File: src/rtl/demux_w_reg.sv
// demux_w_reg: registered 1-to-4 demultiplexer with per-channel valid/ack holding registers.
//   Destination is in_sel (rr_mode=0) or an internal round-robin pointer (rr_mode=1).
//   Latency: an accepted word is visible on R[dest] with out_valid[dest]=1 right after the accepting edge.
//   Backpressure: in_ready drops while the destination holds an untaken word that is not acked this cycle.
//   In rr_mode a full channel at rr_ptr stalls all traffic (strict order, no skipping).
// Ports:
//   clk, rst                 clock, synchronous active-high reset
//   in_data/in_sel/in_valid  producer word, explicit destination, word present
//   in_ready                 combinational accept indication (no path from in_valid)
//   rr_mode                  1 = steer by rr_ptr, 0 = steer by in_sel
//   R0..R3, out_valid        holding registers and their untaken-word flags
//   out_ack                  per-channel take strobes from the consumers
//   rr_ptr                   current round-robin pointer
module demux_w_reg #(
  parameter int W = 1
) (
  input  logic         clk,
  input  logic         rst,
  input  logic [W-1:0] in_data,
  input  logic [1:0]   in_sel,
  input  logic         in_valid,
  output logic         in_ready,
  input  logic         rr_mode,
  output logic [W-1:0] R0,
  output logic [W-1:0] R1,
  output logic [W-1:0] R2,
  output logic [W-1:0] R3,
  output logic [3:0]   out_valid,
  input  logic [3:0]   out_ack,
  output logic [1:0]   rr_ptr
);

  logic [W-1:0] hold [4];
  logic [1:0]   dest;
  logic         accept;

  assign dest     = rr_mode ? rr_ptr : in_sel;
  // A full destination can still take a word when its consumer acks in the same cycle.
  assign in_ready = !out_valid[dest] || out_ack[dest];
  assign accept   = in_valid && in_ready;

  assign R0 = hold[0];
  assign R1 = hold[1];
  assign R2 = hold[2];
  assign R3 = hold[3];

  always_ff @(posedge clk) begin
    if (rst) begin
      for (int i = 0; i < 4; i++) begin
        hold[i] <= '0;
      end
      out_valid <= 4'b0000;
      rr_ptr    <= 2'd0;
    end else begin
      // Takes first; an accept to the same channel below overrides the clear.
      for (int i = 0; i < 4; i++) begin
        if (out_ack[i] && out_valid[i]) begin
          out_valid[i] <= 1'b0;
        end
      end
      if (accept) begin
        hold[dest]      <= in_data;
        out_valid[dest] <= 1'b1;
        if (rr_mode) begin
          rr_ptr <= rr_ptr + 2'd1;
        end
      end
    end
  end

endmodule

File: config.mk
export PLATFORM = asap7
export DESIGN_NAME = demux_w_reg
export DESIGN_NICKNAME = d
export VERILOG_FILES = /design/src/rtl/demux_w_reg.sv
export SDC_FILE = /design/constraint.sdc
export NUM_CORES = 1
export LEC_CHECK = 0
export ABC_AREA = 1
export BUFFER_PORTS_ARGS = -buffer_cell BUFx2_ASAP7_75t_R
export CORE_UTILIZATION = 46
export CORNER = TC
export CTS_BUF_LIST = BUFx4_ASAP7_75t_R
export CTS_CLUSTER_SIZE = 25
export DETAILED_ROUTE_END_ITERATION = 6
export MAX_ROUTING_LAYER = M5
export PLACE_DENSITY = 0.69
export SETUP_SLACK_MARGIN = 10.0
export SYNTH_ARGS = -nofsm -noshare
export SYNTH_HDL_FRONTEND = slang
export SYNTH_SLANG_ARGS = --single-unit
export TNS_END_PERCENT = 20
File: constraint.sdc
# times in ps, capacitances in fF
create_clock -name clk -period 750 [get_ports clk]
set_input_delay 112.5 -clock clk [delete_from_list [all_inputs] [get_ports clk]]
set_output_delay 112.5 -clock clk [all_outputs]
set_load 2 [all_outputs]
==> flow_metrics.py, run 1 <==
metrics = {
    "clocking": {
        "htreeDepth": 1,
        "clkTransAtPathRegs_ps": 16,
        "cts-buffers-inserted": 3,
        "clock_path_buffers": 2,
        "cts_hold_buffers": 0,
        "cts_resized": 0,
        "tritoncts": "done",
        "cts_root_buf": "BUFx4",
        "clock_sinks": 10,
        "insertion_delay_ps": 48,
        "cts_setup_buffers": 0,
    },
    "power_and_ir_drop": {
        "power.total_uw": 45.6,
        "p_leak_nw": 12.6,
        "max-vdd-ir-drop_mv": 1.19,
        "powerDensity_nw_per_um2": 2890,
    },
    "routing": {
        "viasPerCell": 5.21,
        "routedWlPerCell_um": 1.22,
        "drc_errors": 0,
        "m4_length_um": 9,
        "initialDrtViolationCount": 21,
        "drt-pass1-iter-count": 2,
        "final_antenna_net_count": 0,
        "routed_wl_um": 203,
        "wl_m3_um": 98,
        "via_count": 870,
        "wl_m2_um": 85,
    },
    "layout": {
        "diodes": 0,
        "area_delta_synth_final_pct": 20.1,
        "layout.nets": 141,
        "drive_above_1_share_pct": 37.2,
    },
    "yosys": {
        "synth_cell_types": 19,
        "synth_top_area_cell": "DFFHQNx1",
        "yosysMostFrequentCell": "INVx1",
        "ys.flop_type": "DFFHQNx1",
        "synthTopCellsByCount": "INVx1, AOI21x1, NOR2x1",
        "synthTopCellsByArea": "DFFHQNx1, AOI21x1, NAND2x2",
        "synth_seq_area_share_pct": 22.2,
        "syn_inst": 107,
        "syn_area_per_cell_um2": 0.123,
        "synth_seq_cells": 10,
        "yosysWarnings": 1,
        "async_flop_share_pct": 0,
        "synth_top_area_share_pct": 22.2,
        "synth_fp_nets": 118,
        "syn_area_um2": 13.1,
    },
    "sta": {
        "worst_slew_pin_slew_ps": 161,
        "hold_violations": 0,
        "fmax_ghz": 2.37,
        "setup_violations": 0,
        "layout_min_cycle_time_ps": 421,
        "rsz0062_at_grt": "false",
        "final_max_slew_viol_count": 0,
        "tns_ps": 0,
        "maxSlewHeadroom_pct": 49.8,
        "skew_ps": 1.81,
        "fin_crit_sh_pct": 56.2,
    },
    "global_route": {
        "grt.total_usage_pct": 7.03,
        "grt_util_m3_pct": 10.7,
        "grt_max_degree": 12,
        "busiest_layer": "M2",
        "use_m4_pct": 1.61,
        "m2_usage_pct": 12.0,
        "grt_pass1_vias": 899,
        "overflow": 0,
        "grt_pass1_wl_um": 367,
    },
    "floorplanning": {
        "ios": 22,
        "die_h_um": 7.34,
        "fp.dieArea_um2": 53.9,
        "coreArea_um2": 27.1,
        "rows": 19,
        "die_w_um": 7.34,
        "start_util_pct": 48.4,
    },
    "setup_path": {
        "critPathLaunchType": "input pin",
        "critical_path_arrival_ps": 309,
        "cp.required_ps": 638,
        "end_kind": "primary output",
        "crit_type": "input pin to primary output",
        "crit_fanout": 7,
    },
    "run_status": {
        "outcome": "finished clean",
    },
    "place": {
        "hpwl_um": 174,
        "io_buffer_count": 21,
        "gp_congestion": 0.541,
    },
    "flow_run": {
        "cap_violations": 0,
    },
    "hold_path": {
        "min_path_type": "flop to flop",
    },
}
[where the power goes]
part	switching [mW]	leakage, nW	total (mW)	internal (mW)
combinational	0.00940	9.97	0.0145	0.00512
sequential	0.000742	2.22	0.0177	0.0169
clock	0.00591	0.409	0.0134	0.00751
total	0.0161	12.6	0.0456	0.0296
[per-layer routing]
layer  up-vias  share of wire, %
M3          35                48
M7           -                 0
M1         379                 -
M2         440                42
M5           0               4.9
M4          16               4.4
M6           0                 0
[state kept, by name, summed over array words and instances (netlist names)]
| signal | count |
|---|---|
| out_valid | 4 |
| rr_ptr | 2 |
| hold | 4 |
[worst max-delay path, cell delays in order]
cell and delay, ps:
BUFx2 31, NOR2x2 15, AOI21x1 46, INVx4 26, AOI21x1 19, NOR2x1 18
NAND2x1 16, BUFx2 22
[worst paths after layout]
kind	start	to	slack, ps	cells after the start
max reg2reg	rr_ptr[0]$_SDFFE_PP0P_	hold[3]$_DFFE_PP_	411	9
min	hold[3]$_DFFE_PP_	hold[3]$_DFFE_PP_	76	3
min reg2reg	hold[3]$_DFFE_PP_	hold[3]$_DFFE_PP_	76	3
max	rr_mode	in_ready	329	8
[per-stage QoR]
step           worst slack, ps  utilization (%)  hold slack [ps]  instances  instance area [um^2]
4_1_cts                    328             58.1             76.2        167                  15.8
6_report                   329             58.1             76.0        167                  15.8
5_1_grt                    319             58.1             79.5        167                  15.8
2_1_floorplan              373                -             73.1        107                  13.1
3_3_place_gp               331             56.8             74.8        163                  15.4
3_5_place_dp               327             56.8             76.0        163                  15.4
[layout make-up]
| cell class | count | area (um^2) |
|---|---|---|
| inverters | 19 | 0.904 |
| repair buffers | 21 | 1.53 |
| flip-flops and latches | 10 | 2.92 |
| multi-input cells | 75 | 8.95 |
| well taps | 38 | 1.11 |
| fillers | 165 | 11.4 |
| clock inverters | 1 | 0.0583 |
| clock buffers | 3 | 0.306 |
[cells by family (layout without fill, tap and decap cells)]
group / count (synthesis) / in the layout / synth area share [%]
XOR/XNOR: 1 / 1 / 1.22
AND/OR/NAND/NOR: 50 / 50 / 45.7
AO/OA/AOI/OAI: 24 / 24 / 21.2
buffers and inverters: 22 / 44 / 9.66
flip-flops: 10 / 10 / 22.2
[cells in the final DEF (no fill, tap or decap)]
cell      synthesis  routed
NAND3x1           9       9
NOR2x2            3       3
INVx4             1       1
BUFx2             1      21
DFFHQNx1         10      10
BUFx4             0       3
INVx1            16      16
AO21x2            1       1
OAI21x1           9       9
NAND2x1           8       8
NOR3x1            3       3
XOR2x2            1       1
OR2x2             3       3
INVx2             2       3
NAND2x2          10      10
AOI21x1          14      14
AND3x1            1       1
AND2x2            2       2
NOR2x1           11      11
(Power assumes the default switching activity.)
==> inputs of run 2 (changes only) <==
Settings changed: ABC_AREA 1 to 0, PLACE_DENSITY 0.69 to 0.75.
Clock period 750 ps to 360 ps, I/O delays scaled along.
==> flow_metrics.py, run 2 <==
metrics = {
    "run_status": {
        "outcome": "finished clean",
    },
    "setup_path": {
        "critPathLaunchType": "flop",
        "crit_type": "flop to primary output",
        "path_delay_family": "simple AND/OR/NAND/NOR gates",
        "crit_fanout": 3,
        "ff2ff_setup_slack_ps": 119,
        "crit_slowest_cell": "DFFHQNx1",
        "r2r-end": "hold[1]$_SDFFCE_PN0P_",
        "reg2reg_from": "rr_ptr[1]$_SDFFE_PP0P_",
        "critical_path_arrival_ps": 264,
        "reg2reg_depth": 6,
        "path_cells": "INVx3, AND2x2, OR4x1, AO21x1, AND2x4, BUFx2",
        "path_buf_inv": 2,
        "cp.required_ps": 306,
        "end_kind": "primary output",
        "cp_slowest_stage_delay_ps": 65,
    },
    "clocking": {
        "cts_root_buf": "BUFx4",
        "clock_sinks": 10,
        "insertion_delay_ps": 48,
        "htreeDepth": 1,
        "clock_path_buffers": 2,
        "cts_hold_buffers": 0,
        "cts_setup_buffers": 0,
        "clkTransAtPathRegs_ps": 16,
        "tritoncts": "done",
        "cts_resized": 0,
        "cts-buffers-inserted": 3,
    },
    "global_route": {
        "grt.total_usage_pct": 6.86,
        "grt_pass1_vias": 705,
        "overflow": 0,
        "grt_max_degree": 8,
        "grt_pass1_wl_um": 276,
    },
    "place": {
        "placed_cells": 125,
        "placed_cell_area_um2": 11.2,
        "place_ws_ps": 79.3,
        "io_buffer_count": 21,
        "hpwl_um": 138,
        "gp_congestion": 0.535,
    },
    "routing": {
        "m4_length_um": 9,
        "routedWlPerCell_um": 1.32,
        "initialDrtViolationCount": 0,
        "wl_m2_um": 79,
        "via_count": 750,
        "final_antenna_net_count": 0,
        "wl_m3_um": 72,
        "drc_errors": 0,
        "routed_wl_um": 170,
        "maxUsedRoutingLayer": "M5",
        "drt-pass1-iter-count": 1,
        "viasPerCell": 5.81,
    },
    "sta": {
        "setup_violations": 0,
        "skew_ps": 1.57,
        "layout_min_cycle_time_ps": 318,
        "tns_ps": 0,
        "hold_violations": 0,
        "fin_crit_sh_pct": 88.3,
        "rsz0062_at_grt": "false",
        "maxSlewHeadroom_pct": 84.9,
        "fin_ws_ps": 42.0,
        "fmax_ghz": 3.14,
        "worst_slew_pin_slew_ps": 48.2,
        "final_max_slew_viol_count": 0,
    },
    "floorplanning": {
        "die_h_um": 6.40,
        "fp.dieArea_um2": 40.9,
        "ios": 22,
        "rows": 15,
        "coreArea_um2": 17.5,
        "die_w_um": 6.40,
        "start_util_pct": 50.8,
    },
    "yosys": {
        "synthTopCellsByArea": "DFFHQNx1, NAND2x1, NOR2x1",
        "ys.flop_type": "DFFHQNx1",
        "synth_fp_nets": 86,
        "yosysWarnings": 1,
        "syn_area_um2": 8.89,
        "synth_top_area_share_pct": 32.8,
        "synth_top_area_cell": "DFFHQNx1",
        "synth_seq_cells": 10,
        "synth_cell_types": 20,
        "syn_inst": 75,
        "syn_area_per_cell_um2": 0.119,
        "synthTopCellsByCount": "INVx1, DFFHQNx1, NAND2x1",
        "synth_seq_area_share_pct": 32.8,
        "yosysMostFrequentCell": "INVx1",
        "async_flop_share_pct": 0,
    },
    "layout": {
        "final_cell_mix": "BUFx2, INVx1, DFFHQNx1, NAND2x1, NOR2x1",
        "layout.nets": 111,
        "drive_above_1_share_pct": 44.4,
        "area_delta_synth_final_pct": 29.8,
        "fin_cells": 129,
        "final_common_cell": "BUFx2",
        "final_cell_area_um2": 11.5,
        "diodes": 0,
        "top_regs": "hold x4, out_valid x4, rr_ptr x2",
    },
    "hold_path": {
        "whs_path_depth": 2,
        "min_to": "out_valid[3]$_SDFF_PP0_",
        "min_path_type": "input pin to flop",
        "min_from": "rst",
    },
    "power_and_ir_drop": {
        "switching_share_pct": 28.1,
        "powerDensity_nw_per_um2": 7200,
        "switchingPower_uw": 23.3,
        "p_int_uw": 59.8,
        "p_leak_nw": 10.3,
        "power_frac_seq_pct": 44.8,
        "power_frac_clock_pct": 33.7,
        "comb_power_share_pct": 21.5,
        "max-vdd-ir-drop_mv": 1.82,
    },
    "flow_run": {
        "cap_violations": 0,
    },
}
-- run 2: worst max-delay path by stage --
stage                                start       end  slack, ps  cells after the start
floorplan           rr_ptr[0]$_SDFFE_PP0P_  in_ready        118                      5
global placement                   rr_mode  in_ready         81                      7
detailed placement                 rr_mode  in_ready         79                      7
CTS                 rr_ptr[0]$_SDFFE_PP0P_  in_ready         42                      6
global route        rr_ptr[0]$_SDFFE_PP0P_  in_ready         36                      6
finish              rr_ptr[0]$_SDFFE_PP0P_  in_ready         42                      6
-- run 2: layout make-up --
| type | instances | area (um^2) |
|---|---|---|
| clock buffers | 3 | 0.306 |
| clock inverters | 1 | 0.0583 |
| fillers | 115 | 5.95 |
| inverters | 14 | 0.729 |
| multi-input cells | 50 | 5.13 |
| flip-flops and latches | 10 | 2.92 |
| well taps | 30 | 0.875 |
| repair buffers | 21 | 1.53 |
-- run 2: metal layers --
layer | up-vias | global-route usage (%)
M2 | 394 | 12.1
M6 | 0 | -
M4 | 16 | 2.04
M1 | 298 | -
M5 | 0 | 2.71
M3 | 42 | 9.16
M7 | - | -
-- run 2: cell families (layout without fill, tap and decap cells) --
group | Yosys count | count (layout) | share of synthesized area [%]
compound gates | 19 | 19 | 24.6
buf+inv | 15 | 39 | 9.51
flops | 10 | 10 | 32.8
simple gates | 31 | 31 | 33.1
-- run 2: power by group through the flow --
stage	combinational (mW)	clock, mW	sequential, mW
after global placement	0.0178	0	0.0383
after CTS	0.0179	0.0283	0.0373
after global routing	0.0186	0.0301	0.0373
after floorplan	0.0123	0	0.0382
after detailed placement	0.0178	0	0.0384
final	0.0179	0.0280	0.0373
-- run 2: stage by stage --
stage / hold WS, ps / power (mW) / utilization (%)
floorplan: 69.0 / 0.0505 / -
global placement: 78.2 / 0.0561 / 63.9
detailed placement: 79.6 / 0.0562 / 63.9
CTS: 28.5 / 0.0836 / 66.0
global route: 28.3 / 0.0860 / 66.0
finish: 28.3 / 0.0831 / 66.0
